### src/rtl/seq_packer_if.sv
// rtl/seq_packer_if.sv - input-beat / output-word handshake bundle for seq_packer.
// Optional flush/out_last signals exist only when SEQ_PACKER_FLUSH_EN is defined.
interface seq_packer_if #(
    parameter int IN_W  = 7,
    parameter int OUT_W = 16
);
    localparam int CNT_W  = $clog2(IN_W + 1);
    localparam int FILL_W = $clog2(OUT_W + IN_W);

    logic              in_valid;
    logic              in_ready;
    logic [IN_W-1:0]   in_seq;
    logic [CNT_W-1:0]  in_num;
    logic              out_valid;
    logic              out_ready;
    logic [OUT_W-1:0]  out_seq;
    logic [FILL_W-1:0] fill;

`ifdef SEQ_PACKER_FLUSH_EN
    logic              flush;
    logic              out_last;

    modport master (
        output in_valid, in_seq, in_num, out_ready, flush,
        input  in_ready, out_valid, out_seq, fill, out_last
    );
    modport slave (
        input  in_valid, in_seq, in_num, out_ready, flush,
        output in_ready, out_valid, out_seq, fill, out_last
    );
`else
    modport master (
        output in_valid, in_seq, in_num, out_ready,
        input  in_ready, out_valid, out_seq, fill
    );
    modport slave (
        input  in_valid, in_seq, in_num, out_ready,
        output in_ready, out_valid, out_seq, fill
    );
`endif
endinterface

### src/rtl/seq_packer.sv
// rtl/seq_packer.sv - packs variable-length bit beats into OUT_W-bit words, oldest bit first.
// Define SEQ_PACKER_FLUSH_EN to add flush/out_last for emitting a zero-padded final word.
module seq_packer #(
    parameter int IN_W  = 7,
    parameter int OUT_W = 16
) (
    input  logic        clk,
    input  logic        rst,
    seq_packer_if.slave bus
);
    localparam int CNT_W  = $clog2(IN_W + 1);
    localparam int FILL_W = $clog2(OUT_W + IN_W);
    localparam int CAP    = OUT_W + IN_W - 1;

    // Held bits are left-aligned: oldest at r_buf[CAP-1], everything below fill is zero.
    logic [CAP-1:0]    r_buf;
    logic [FILL_W-1:0] r_fill;
    logic              r_out_valid;

    logic              w_in_ready;
    logic              w_in_fire;
    logic              w_out_fire;
    logic [CNT_W-1:0]  w_num;
    logic [IN_W-1:0]   w_in_bits;
    logic [CAP-1:0]    w_buf_n;
    logic [FILL_W-1:0] w_fill_n;
    logic              w_word_n;
    int                v_base;
    int                v_fill;

`ifdef SEQ_PACKER_FLUSH_EN
    logic              r_pend;
    logic              r_out_last;
    logic              w_pend_n;
    logic              w_last_n;
    logic              w_last_fire;

    assign w_last_fire = w_out_fire & r_out_last;
    assign w_pend_n    = bus.flush | (r_pend & ~w_last_fire & (r_fill != '0));
    assign w_last_n    = w_pend_n & (w_fill_n != '0) & (w_fill_n < FILL_W'(OUT_W));
    assign bus.out_last = r_out_last;
    // out_ready feeds in_ready combinationally so a full word can drain and refill in one cycle.
    assign w_in_ready  = ~rst & ~r_pend & ((r_fill < FILL_W'(OUT_W)) | bus.out_ready);
`else
    assign w_in_ready  = ~rst & ((r_fill < FILL_W'(OUT_W)) | bus.out_ready);
`endif

    assign w_num      = (bus.in_num > CNT_W'(IN_W)) ? CNT_W'(IN_W) : bus.in_num;
    assign w_out_fire = r_out_valid & bus.out_ready;
    assign w_in_fire  = bus.in_valid & w_in_ready & (w_num != '0);
    assign w_word_n   = (w_fill_n >= FILL_W'(OUT_W));

    always_comb begin
        w_in_bits = '0;
        for (int i = 0; i < IN_W; i++) begin
            w_in_bits[i] = bus.in_seq[i] & (i < int'(w_num));
        end
    end

    always_comb begin
        w_buf_n = r_buf;
        v_base  = int'(r_fill);
`ifdef SEQ_PACKER_FLUSH_EN
        if (w_last_fire) begin
            w_buf_n = '0;
            v_base  = 0;
        end else if (w_out_fire) begin
            w_buf_n = r_buf << OUT_W;
            v_base  = int'(r_fill) - OUT_W;
        end
`else
        if (w_out_fire) begin
            w_buf_n = r_buf << OUT_W;
            v_base  = int'(r_fill) - OUT_W;
        end
`endif
        v_fill = v_base;
        // New bits land directly behind the surviving ones, newest toward the LSB end.
        if (w_in_fire) begin
            w_buf_n = w_buf_n | (CAP'(w_in_bits) << (CAP - v_base - int'(w_num)));
            v_fill  = v_base + int'(w_num);
        end
        w_fill_n = FILL_W'(v_fill);
    end

    always_ff @(posedge clk) begin
        if (rst) begin
            r_buf       <= '0;
            r_fill      <= '0;
            r_out_valid <= 1'b0;
`ifdef SEQ_PACKER_FLUSH_EN
            r_pend      <= 1'b0;
            r_out_last  <= 1'b0;
`endif
        end else begin
            r_buf       <= w_buf_n;
            r_fill      <= w_fill_n;
`ifdef SEQ_PACKER_FLUSH_EN
            r_pend      <= w_pend_n;
            r_out_last  <= w_last_n;
            r_out_valid <= w_word_n | w_last_n;
`else
            r_out_valid <= w_word_n;
`endif
        end
    end

    assign bus.in_ready  = w_in_ready;
    assign bus.out_valid = r_out_valid;
    assign bus.out_seq   = r_buf[CAP-1 -: OUT_W];
    assign bus.fill      = r_fill;
endmodule

### src/flat_wrapper.sv
// flat-port wrapper written by rule: the top's interface ports become plain ports
module seq_packer_flat 
#(
    parameter int IN_W  = 7,
    parameter int OUT_W = 16
)
  (clk, rst, bus_in_valid, bus_in_seq, bus_in_num, bus_out_ready, bus_in_ready, bus_out_valid, bus_out_seq, bus_fill);
  seq_packer_if #(.IN_W(IN_W), .OUT_W(OUT_W)) bus_i ();
  input  logic clk;
  input  logic rst;
  input wire logic [$bits(bus_i.in_valid)-1:0] bus_in_valid;
  input wire logic [$bits(bus_i.in_seq)-1:0] bus_in_seq;
  input wire logic [$bits(bus_i.in_num)-1:0] bus_in_num;
  input wire logic [$bits(bus_i.out_ready)-1:0] bus_out_ready;
  output wire logic [$bits(bus_i.in_ready)-1:0] bus_in_ready;
  output wire logic [$bits(bus_i.out_valid)-1:0] bus_out_valid;
  output wire logic [$bits(bus_i.out_seq)-1:0] bus_out_seq;
  output wire logic [$bits(bus_i.fill)-1:0] bus_fill;
  assign bus_i.in_valid = bus_in_valid;
  assign bus_i.in_seq = bus_in_seq;
  assign bus_i.in_num = bus_in_num;
  assign bus_i.out_ready = bus_out_ready;
  assign bus_in_ready = bus_i.in_ready;
  assign bus_out_valid = bus_i.out_valid;
  assign bus_out_seq = bus_i.out_seq;
  assign bus_fill = bus_i.fill;
  seq_packer #(.IN_W(IN_W), .OUT_W(OUT_W)) u_core (.clk(clk), .rst(rst), .bus(bus_i));
endmodule
### config.mk
export PLATFORM = ihp-sg13g2
export DESIGN_NAME = seq_packer_flat
export DESIGN_NICKNAME = d
export VERILOG_FILES = /design/src/rtl/seq_packer_if.sv /design/src/rtl/seq_packer.sv /design/src/flat_wrapper.sv
export SDC_FILE = /design/constraint.sdc
export NUM_CORES = 1
export LEC_CHECK = 0
export ABC_AREA = 1
export BUFFER_PORTS_ARGS = -buffer_cell sg13g2_buf_2
export CORE_UTILIZATION = 58
export DETAILED_ROUTE_END_ITERATION = 6
export PLACE_DENSITY = 0.82
export SYNTH_ARGS = -nofsm -noshare
export SYNTH_HDL_FRONTEND = slang
export SYNTH_SLANG_ARGS = --single-unit
### constraint.sdc
create_clock -name clk -period 2 [get_ports clk]
set_input_delay 0.3 -clock clk [delete_from_list [all_inputs] [get_ports clk]]
set_output_delay 0.3 -clock clk [all_outputs]
set_load 0.005 [all_outputs]
==> results of run 1 <==
-- worst min-delay path by stage --
stage	slack, ns	start	depth (start not counted)	endpoint
3_5_place_dp	0.30	u_core.r_buf[10]$_SDFF_PP0_	2	u_core.r_buf[10]$_SDFF_PP0_
4_1_cts	0.26	rst	2	u_core.r_buf[9]$_SDFF_PP0_
3_3_place_gp	0.29	u_core.r_buf[15]$_SDFF_PP0_	2	u_core.r_buf[15]$_SDFF_PP0_
5_1_grt	0.25	rst	2	u_core.r_buf[9]$_SDFF_PP0_
6_report	0.27	rst	2	u_core.r_buf[9]$_SDFF_PP0_
2_1_floorplan	0.28	u_core.r_buf[14]$_SDFF_PP0_	2	u_core.r_buf[14]$_SDFF_PP0_
-- area by class of cell --
cell class | count | area (µm²) | share of cell area, %
Clock buffer | 5 | 72.6 | 1.77
Timing Repair Buffer | 61 | 508 | 12.4
Inverter | 22 | 129 | 3.14
Tie cell | 27 | 196 | 4.78
Clock inverter | 1 | 5.44 | 0.133
Sequential cell | 27 | 1320 | 32.3
Multi-Input combinational cell | 202 | 1860 | 45.5
-- registers in the layout, indices dropped and copies added, names as in the netlist --
name / cells
u_core.bus.fill: 5
u_core.r_buf: 22
-- stage by stage --
step                power [mW]  utilization [%]  cell area [µm²]
floorplan                 1.05                -             3890
finish                    1.30             68.4             4100
CTS                       1.31             68.2             4080
global route              1.37             68.4             4100
global placement          1.10             66.9             4000
detailed placement        1.10             66.9             4000
-- kinds of logic after synthesis --
kind of cell	Yosys count	share of synthesized area (%)
compound gates	50	13.3
xor+xnor	6	2.35
buf+inv	51	13.7
flops	27	35.8
simple gates	146	34.7
other cells	1	0.196
-- power groups by stage --
stage	clock network, mW	registers (mW)	logic, mW
global route	0.236	0.773	0.359
finish	0.206	0.772	0.324
floorplan	0	0.780	0.267
detailed placement	0	0.783	0.317
global placement	0	0.782	0.313
CTS	0.217	0.772	0.319
-- layer usage --
metal	global-route usage [%]	up-vias
Metal4	0	0
Metal1	-	1040
Metal2	18.2	857
Metal5	0	-
Metal3	11.8	57
-- cell usage in the layout (no fill, tap or decap) --
cell / Yosys / routed
inv_1: 19 / 20
xor2_1: 2 / 2
buf_2: 0 / 36
nand3_1: 37 / 37
buf_1: 19 / 25
xnor2_1: 4 / 4
nor3_2: 1 / 1
inv_4: 1 / 1
a21oi_1: 25 / 25
nand2_1: 51 / 51
nand4_1: 10 / 10
nand3b_1: 2 / 2
o21ai_1: 13 / 13
nand2_2: 8 / 8
nor2_2: 7 / 7
dfrbpq_1: 27 / 27
and2_1: 4 / 4
nand2b_2: 1 / 1
tiehi: 1 / 27
inv_2: 2 / 2
nor2b_1: 4 / 4
buf_4: 2 / 5
a21oi_2: 5 / 5
nor2_1: 10 / 10
nand2b_1: 10 / 10
nor2b_2: 1 / 1
a22oi_1: 7 / 7
==> metrics, run 1 <==
status=completed; num rows=20; Crit. End Element=flip-flop; Worst setup SP type=flip-flop; r2r worst-path depth=14; register area share after synthesis=35.8%; crit path from=u_core.bus.fill[2]$_SDFF_PP0_; Crit-path slowest cell=dfrbpq_1; worst-case clock buffer depth=2; share of layout cells above drive strength 1=19.4%; Setup Viol. Count Final=0; CTS Root Cell=buf_4; Worst-Margin Slew=0.252 ns; FILL cells=326; Unique masters post-synth=28; Syn Inst Count=281; core area=5990 µm²; final hold violation count=0; Syn Std Cell Area=3700 µm²; Max Fclk=543 MHz; H-tree Lvls=2; Sw Ratio=25.4%; power share of the combinational group=24.9%; DR vias=1954; drt first pass iters=4; Sw Pwr=0.331 mW; fin crit period=1.84 ns; die area=13200 µm²; Post-CTS Setup Inserts=0; port bufs=36; Clk network pwr share=15.8%; Slew Viols, Final=0; cell depth of the worst setup path=14; CTS Buf Count=5; DRC Markers=0; Die X=115 µm; cts-stage hold buffer count=0; Metal3 wire len=2990 µm; DR WL Metal4=280 µm; Rel. slew slack=89.9%; average wire per standard cell=19.3 µm; clk_skew=0.00764 ns; die height=115 µm; largest fanout on the critical path=8; count leader, synth=nand2_1; area grow syn2layout=10.7%; CTS sink count=27; Leakage=134 nW; max-cap violations=0; # Taps=0; Post-synth top flop=dfrbpq_1; CP Data Required Time=2.06 ns; CTS clk-pin slew, worst paths=0.05 ns; WL Metal2=3400 µm; P_int=0.971 mW; CP arrival=1.91 ns; top layer reached by signal wires=Metal4; DRT iter0 DRCs=133; Worst setup endpoint=u_core.r_buf[19]$_SDFF_PP0_; most used cell, CP=nand2_1; worst ir drop on vdd=5.54 mV; warnings from Yosys=1; Clock Latency Late Sink=0.20 ns; crit-path cells=xor2_1, nor2b_2, o21ai_1, nand2_2, nand3_1, buf_1, nand4_1, nand3_1, o21ai_1, nor2_2, nand2_1, nand2_1, nand2_1, a21oi_1; GP Congestion=0.507; Routed Antenna Nets=0; Final period util=92.1%; fin nets=360; Top Ports=37; Reg power frac=59.3%; Buffers & Inverters on Critical Path=1; Final WS setup=0.158 ns; CP max stage delay=0.24 ns; Reg2Reg Setup Slack=0.16 ns; initial antenna violation count=0; HP Class=input port to flip-flop; Starting Density=61.8%; Final HPWL DP=5450 µm; total grt overflow=0; Non-Filler Instances=345; Synth Register Bits=27; PwrDens=318 nW/µm²; final setup TNS=0 ns; top cells by count, synth=nand2_1, nand3_1, dfrbpq_1; largest net degree at the start of global routing=9; worst hold slack=0.272 ns; Crit Path Class=flip-flop to flip-flop; Mean Syn Cell Area=13.2 µm²; dpl ws=0.0314 ns; R2R Path End=u_core.r_buf[19]$_SDFF_PP0_; CTS tree=built; # placed instances=337; top cell type's share of synthesized area=35.8%; area leader, netlist=dfrbpq_1; vias per inst=5.66; max-fanout violation count=0; routed wire length=6670 µm; RR Startpoint=u_core.bus.fill[2]$_SDFF_PP0_; ranking of synthesized cells by area=dfrbpq_1, nand2_1, nand3_1; CP delay by family, top=simple AND/OR/NAND/NOR gates; post-CTS sizing=0; first-pass GRT wire length=10900 µm; GR Util All Layers=7.30%; Diodes inserted=0; vias in the first global route=1949
Power figures use the tool's default switching activity.
==> run 2: changes to the inputs <==
- CELL_PAD_IN_SITES_DETAIL_PLACEMENT: not set -> 0
- CELL_PAD_IN_SITES_GLOBAL_PLACEMENT: not set -> 1
- CORE_UTILIZATION: 58 -> 44
- PLACE_DENSITY: 0.82 -> 0.89
==> run 2 against run 1 <==
Against the previous run:
- wire length up 4.5%
- sequential power about the same
- die area rose by 22%
- final cell count unchanged
- clock power about the same
- sequential cell count unchanged
- critical path depth fell by 1
- via count down 2.1%
- global-route usage decreased by 0.96 points
- largest cell class unchanged
==> metrics, run 2 (synthesized netlist as in run 1, its figures left out) <==
Total Power=1.31 mW (was 1.30 mW); Crit. End Element=flip-flop (unchanged); average wire per standard cell=20.2 µm (was 19.3 µm); vias per inst=5.54 (was 5.66); final setup TNS=0 ns (unchanged); Max Fclk=561 MHz (was 543 MHz); max-cap violations=0 (unchanged); Setup Viol. Count Final=0 (unchanged); final hold violation count=0 (unchanged); core area=7930 µm² (was 5990 µm²); Clk network pwr share=16.0% (was 15.8%); CTS Buf Count=5 (unchanged); Hold Path Depth=2 (unchanged); # Taps=0 (unchanged); Hold Startpoint=rst (unchanged); DR vias=1912 (was 1954); WL Metal2=3740 µm (was 3400 µm); die area=16100 µm² (was 13200 µm²); final instance area=4100 µm² (about the same); P_int=0.974 mW (was 0.971 mW); area grow syn2layout=10.8% (was 10.7%); r2r worst-path depth=13 (was 14); leading cell type in the layout, fill and taps excluded=nand2_1 (unchanged); Die X=127 µm (was 115 µm); RR Startpoint=u_core.bus.fill[2]$_SDFF_PP0_ (unchanged); max reg flops=22 (unchanged); fin nets=360 (unchanged); busiest grt layer=Metal2 (unchanged); utilization after layout=51.7% (was 68.4%); Rel. slew slack=88.4% (was 89.9%); CTS clk-pin slew, worst paths=0.05 ns (about the same); R2R Path End=u_core.r_buf[20]$_SDFF_PP0_ (was u_core.r_buf[19]$_SDFF_PP0_); Reg2Reg Setup Slack=0.22 ns (was 0.16 ns); CP max stage delay=0.24 ns (about the same); routed wire length=6970 µm (was 6670 µm); fin crit period=1.78 ns (was 1.84 ns); share of layout cells above drive strength 1=20.0% (was 19.4%); Diodes inserted=0 (unchanged); Final period util=89.1% (was 92.1%); Leakage=251 nW (was 134 nW); status=completed (unchanged); Clock Latency Late Sink=0.20 ns (about the same); Routed Antenna Nets=0 (unchanged); clk_skew=0.00684 ns (was 0.00764 ns); most used cell, CP=nand3_1 (was nand2_1); Hold Path Sink=u_core.bus.fill[4]$_SDFF_PP0_ (was u_core.r_buf[9]$_SDFF_PP0_); Metal4 Usage GRT=0.0890% (was 0%); PwrDens=319 nW/µm² (was 318 nW/µm²); Metal3 GRT Util=9.78% (was 11.8%); CP arrival=1.86 ns (was 1.91 ns); largest fanout on the critical path=8 (unchanged); total grt overflow=0 (unchanged); Worst setup SP type=flip-flop (unchanged); drt first pass iters=4 (unchanged); FILL cells=505 (was 326); DRT iter0 DRCs=112 (was 133); Sw Pwr=0.332 mW (was 0.331 mW); DR WL Metal4=191 µm (was 280 µm); Crit Path Class=flip-flop to flip-flop (unchanged); Starting Density=46.7% (was 61.8%); CTS Root Cell=buf_4 (unchanged); Metal2 Usage GRT=16.3% (was 18.2%); num rows=23 (was 20); Final HPWL DP=5820 µm (was 5450 µm); Final WS setup=0.219 ns (was 0.158 ns); most flop-heavy register=u_core.r_buf (unchanged); CP Data Required Time=2.07 ns (was 2.06 ns); Sw Ratio=25.4% (about the same); Worst-Margin Slew=0.290 ns (was 0.252 ns); worst ir drop on vdd=10.5 mV (was 5.54 mV); GP Congestion=0.514 (was 0.507); largest net degree at the start of global routing=9 (unchanged); HP Class=input port to flip-flop (unchanged); Metal3 wire len=3040 µm (was 2990 µm); port bufs=36 (unchanged); most frequent cells in the layout=nand2_1, buf_2, nand3_1 (was nand2_1, nand3_1, buf_2); dpl ws=0.0588 ns (was 0.0314 ns); DRC Markers=0 (unchanged); Buffers & Inverters on Critical Path=0 (was 1); Crit-path slowest cell=dfrbpq_1 (unchanged); placed inst area=4020 µm² (was 4000 µm²); CTS sink count=27 (unchanged); GR Util All Layers=6.34% (was 7.30%); worst-case clock buffer depth=2 (unchanged); RSZ-0062 raised after global routing=false; initial antenna violation count=0 (unchanged); CP delay by family, top=simple AND/OR/NAND/NOR gates (unchanged); post-CTS sizing=0 (unchanged); vias in the first global route=2005 (was 1949); crit-path cells=xor2_1, nor2b_2, o21ai_1, nand2_2, nand3_1, nand3_1, nand2b_2, nand3b_1, nand2_2, nand3_1, nand2_1, nand2_1, a21oi_2 (was xor2_1, nor2b_2, o21ai_1, nand2_2, nand3_1, buf_1, nand4_1, nand3_1, o21ai_1, nor2_2, nand2_1, nand2_1, nand2_1, a21oi_1); CTS tree=built (unchanged); first-pass GRT wire length=11500 µm (was 10900 µm); power share of the combinational group=24.9% (about the same); Slew Viols, Final=0 (unchanged); Top Ports=37 (unchanged); H-tree Lvls=2 (unchanged); Reg power frac=59.1% (was 59.3%); max-fanout violation count=0 (unchanged); die height=127 µm (was 115 µm)
[run 2: how the worst max path moves through the flow]
stage | end | cells past startpoint | start | slack, ns
after floorplan | u_core.r_buf[16]$_SDFF_PP0_ | 16 | bus_in_num[2] | 0.35
after global placement | u_core.r_buf[17]$_SDFF_PP0_ | 14 | bus_in_num[1] | 0.12
after detailed placement | u_core.r_buf[20]$_SDFF_PP0_ | 15 | bus_in_num[1] | 0.06
after CTS | u_core.r_buf[20]$_SDFF_PP0_ | 13 | u_core.bus.fill[2]$_SDFF_PP0_ | 0.17
after global routing | u_core.r_buf[18]$_SDFF_PP0_ | 14 | u_core.bus.fill[2]$_SDFF_PP0_ | 0.02
final | u_core.r_buf[20]$_SDFF_PP0_ | 13 | u_core.bus.fill[2]$_SDFF_PP0_ | 0.22
[run 2: timing repair]
action | 4_1_cts | 5_1_grt
endpoints found under the setup margin | 0 | 2
hold buffers | 0 | 0
setup buffers | 0 | 1
[run 2: worst reg2reg max path, stage by stage (launching register included)]
cell	delay, ns
dfrbpq_1	0.24
xor2_1	0.18
nor2b_2	0.06
o21ai_1	0.16
nand2_2	0.08
nand3_1	0.14
nand3_1	0.16
nand2b_2	0.17
nand3b_1	0.13
nand2_2	0.08
nand3_1	0.07
nand2_1	0.05
nand2_1	0.07
a21oi_2	0.07
[run 2: power by group through the flow]
stage	Sequential [mW]	Combinational, mW	Clock, mW
2_1_floorplan	0.780	0.267	0
3_3_place_gp	0.782	0.322	0
3_5_place_dp	0.783	0.321	0
4_1_cts	0.772	0.322	0.219
5_1_grt	0.773	0.365	0.237
6_report	0.772	0.326	0.209
[run 2: final cells by class]
cell class / count / area, µm² / area share [%]
clock buffers: 5 / 72.6 / 1.77
repair buffers: 61 / 512 / 12.5
inverters: 22 / 129 / 3.14
clock inverters: 1 / 5.44 / 0.133
tie cells: 27 / 196 / 4.78
flip-flops and latches: 27 / 1320 / 32.3
multi-input cells: 202 / 1860 / 45.4
[run 2: routing by layer]
| layer | vias to the layer above | share of wire, % |
|---|---|---|
| Metal1 | 1044 | - |
| Metal3 | 29 | 44 |
| Metal4 | 2 | 2.7 |
| Metal2 | 837 | 54 |
| Metal5 | - | 0.043 |
[run 2: stage by stage]
stage / cells / hold WS [ns]
after floorplan: 307 / 0.276
after global placement: 338 / 0.294
after global routing: 345 / 0.278
after CTS: 344 / 0.281
final: 345 / 0.283
after detailed placement: 338 / 0.299
==> run 3: changes to the inputs <==
- CORE_MARGIN: not set -> 20
- CTS_CLUSTER_SIZE: not set -> 4
==> run 3 against run 2 <==
Against the previous run:
- first-iteration DRC count decreased by 9.8%
- highest routed layer is now Metal4
- sequential cell count did not move
- maximum frequency fell by 0.89%
- largest cell class unchanged
- wire length increased by 4.7%
- via count grew 2.6%
- global-route usage decreased by 0.52 points
==> metrics, run 3 (synthesized netlist as in run 1, its figures left out) <==
status=completed (unchanged); largest net degree at the start of global routing=9 (unchanged); crit-path cells=xor2_1, nor2b_2, o21ai_1, nand2_2, nand3_1, buf_1, nand4_1, nand3_1, nor2b_1, nand4_1, nand2_1, nand2_1, a21oi_1 (was xor2_1, nor2b_2, o21ai_1, nand2_2, nand3_1, nand3_1, nand2b_2, nand3b_1, nand2_2, nand3_1, nand2_1, nand2_1, a21oi_2); total grt overflow=0 (unchanged); port bufs=36 (unchanged); drt first pass iters=4 (unchanged); Diodes inserted=0 (unchanged); DR vias=1962 (was 1912); DRC Markers=0 (unchanged); post-CTS sizing=0 (unchanged); vias in the first global route=1997 (was 2005); utilization after layout=51.3% (was 51.7%); core area=7930 µm² (unchanged); CTS Root Cell=buf_4 (unchanged); CP max stage delay=0.23 ns (was 0.24 ns); average wire per standard cell=21.4 µm (was 20.2 µm); Leakage=253 nW (was 251 nW); Setup Viol. Count Final=0 (unchanged); Final HPWL DP=6040 µm (was 5820 µm); H-tree Lvls=2 (unchanged); max-cap violations=0 (unchanged); Slew Viols, Final=0 (unchanged); largest fanout on the critical path=6 (was 8); GP Congestion=0.507 (was 0.514); worst-case clock buffer depth=2 (unchanged); CTS sink count=27 (unchanged); Rel. slew slack=89.1% (was 88.4%); CTS tree=built (unchanged); clk_skew=0.00350 ns (was 0.00684 ns); Crit Path Class=flip-flop to flip-flop (unchanged); num rows=23 (unchanged); max reg flops=22 (unchanged); Starting Density=46.7% (unchanged); Worst setup SP type=flip-flop (unchanged); Routed Antenna Nets=0 (unchanged); Top Ports=37 (unchanged); Max Fclk=556 MHz (was 561 MHz); GR Util All Layers=5.82% (was 6.34%); Crit. End Element=flip-flop (unchanged); worst ir drop on vdd=3.87 mV (was 10.5 mV); cts-stage hold buffer count=0 (unchanged); fin nets=356 (was 360); Total Power=1.30 mW (was 1.31 mW); FILL cells=497 (was 505); initial antenna violation count=0 (unchanged); most frequent cells in the layout=nand2_1, nand3_1, buf_2 (was nand2_1, buf_2, nand3_1); leading cell type in the layout, fill and taps excluded=nand2_1 (unchanged); area grow syn2layout=9.96% (was 10.8%); RSZ-0062 raised after global routing=false (unchanged); CTS clk-pin slew, worst paths=0.05 ns (about the same); Final period util=89.9% (was 89.1%); vias per inst=5.75 (was 5.54); Die X=132 µm (was 127 µm); first-pass GRT wire length=11600 µm (was 11500 µm); CP Data Required Time=2.07 ns (about the same); CTS Buf Count=5 (unchanged); DRT iter0 DRCs=101 (was 112); share of layout cells above drive strength 1=19.6% (was 20.0%); die height=132 µm (was 127 µm); Clock Latency Late Sink=0.20 ns (about the same); routed wire length=7300 µm (was 6970 µm); final hold violation count=0 (unchanged); CP arrival=1.87 ns (was 1.86 ns); Worst-Margin Slew=0.274 ns (was 0.290 ns); PwrDens=320 nW/µm² (was 319 nW/µm²); final setup TNS=0 ns (unchanged); HP Class=flip-flop to flip-flop (was input port to flip-flop); # Taps=0 (unchanged); max-fanout violation count=0 (unchanged); die area=17300 µm² (was 16100 µm²); fin crit period=1.80 ns (was 1.78 ns); Post-CTS Setup Inserts=0 (unchanged); Crit-path slowest cell=dfrbpq_1 (unchanged); most flop-heavy register=u_core.r_buf (unchanged)
-- run 3: changes by cell type in the layout (fill, tap and decap cells not counted) --
cell,before,now
buf_2,38,36
buf_1,23,21
-- run 3: per-stage QoR --
stage	area, µm²	instances	setup slack (ns)	hold slack (ns)
4_1_cts	4060	340	0.184	0.312
5_1_grt	4070	341	0.0186	0.323
3_5_place_dp	3980	334	0.0342	0.296
3_3_place_gp	3980	334	0.115	0.293
6_report	4070	341	0.203	0.306
2_1_floorplan	3890	307	0.347	0.276
-- run 3: final cells by class --
type                       instances  area, µm²  share of cell area [%]
clock inverter                     1       5.44                   0.134
clock buffer                       5       72.6                    1.78
tie                               27        196                    4.82
inverter                          22        129                    3.17
multi-input combinational        202       1860                    45.8
timing repair buffer              57        479                    11.8
sequential                        27       1320                    32.5
-- run 3: per-layer routing --
layer	routed length [µm]	vias up	part of all wire, %	GRT usage (%)
Metal5	0	-	0	0
Metal4	177	0	2.4	0
Metal3	3180	34	44	9.16
Metal2	3940	890	54	14.8
Metal1	-	1038	-	-
-- run 3: power breakdown --
part	switching [mW]	total, mW	internal (mW)
Sequential	0.0100	0.772	0.762
Combinational	0.213	0.325	0.112
Clock	0.113	0.207	0.0940
-- run 3: path summary, 6_finish.rpt --
path / startpoint / slack, ns / cells after the start / end
setup / recovery: u_core.bus.fill[2]$_SDFF_PP0_ / 0.20 / 13 / u_core.r_buf[19]$_SDFF_PP0_
setup reg to reg: u_core.bus.fill[2]$_SDFF_PP0_ / 0.20 / 13 / u_core.r_buf[19]$_SDFF_PP0_
hold / removal: u_core.r_buf[7]$_SDFF_PP0_ / 0.31 / 2 / u_core.r_buf[7]$_SDFF_PP0_
hold reg to reg: u_core.r_buf[7]$_SDFF_PP0_ / 0.31 / 2 / u_core.r_buf[7]$_SDFF_PP0_
-- run 3: critical path: cells and delay by family (launching register included) --
family / cells / cell delay (ns)
buffers and inverters: 1 / 0.15
XOR/XNOR: 1 / 0.22
AND/OR/NAND/NOR: 9 / 0.88
AO/OA/AOI/OAI: 2 / 0.21
flip-flops: 1 / 0.23
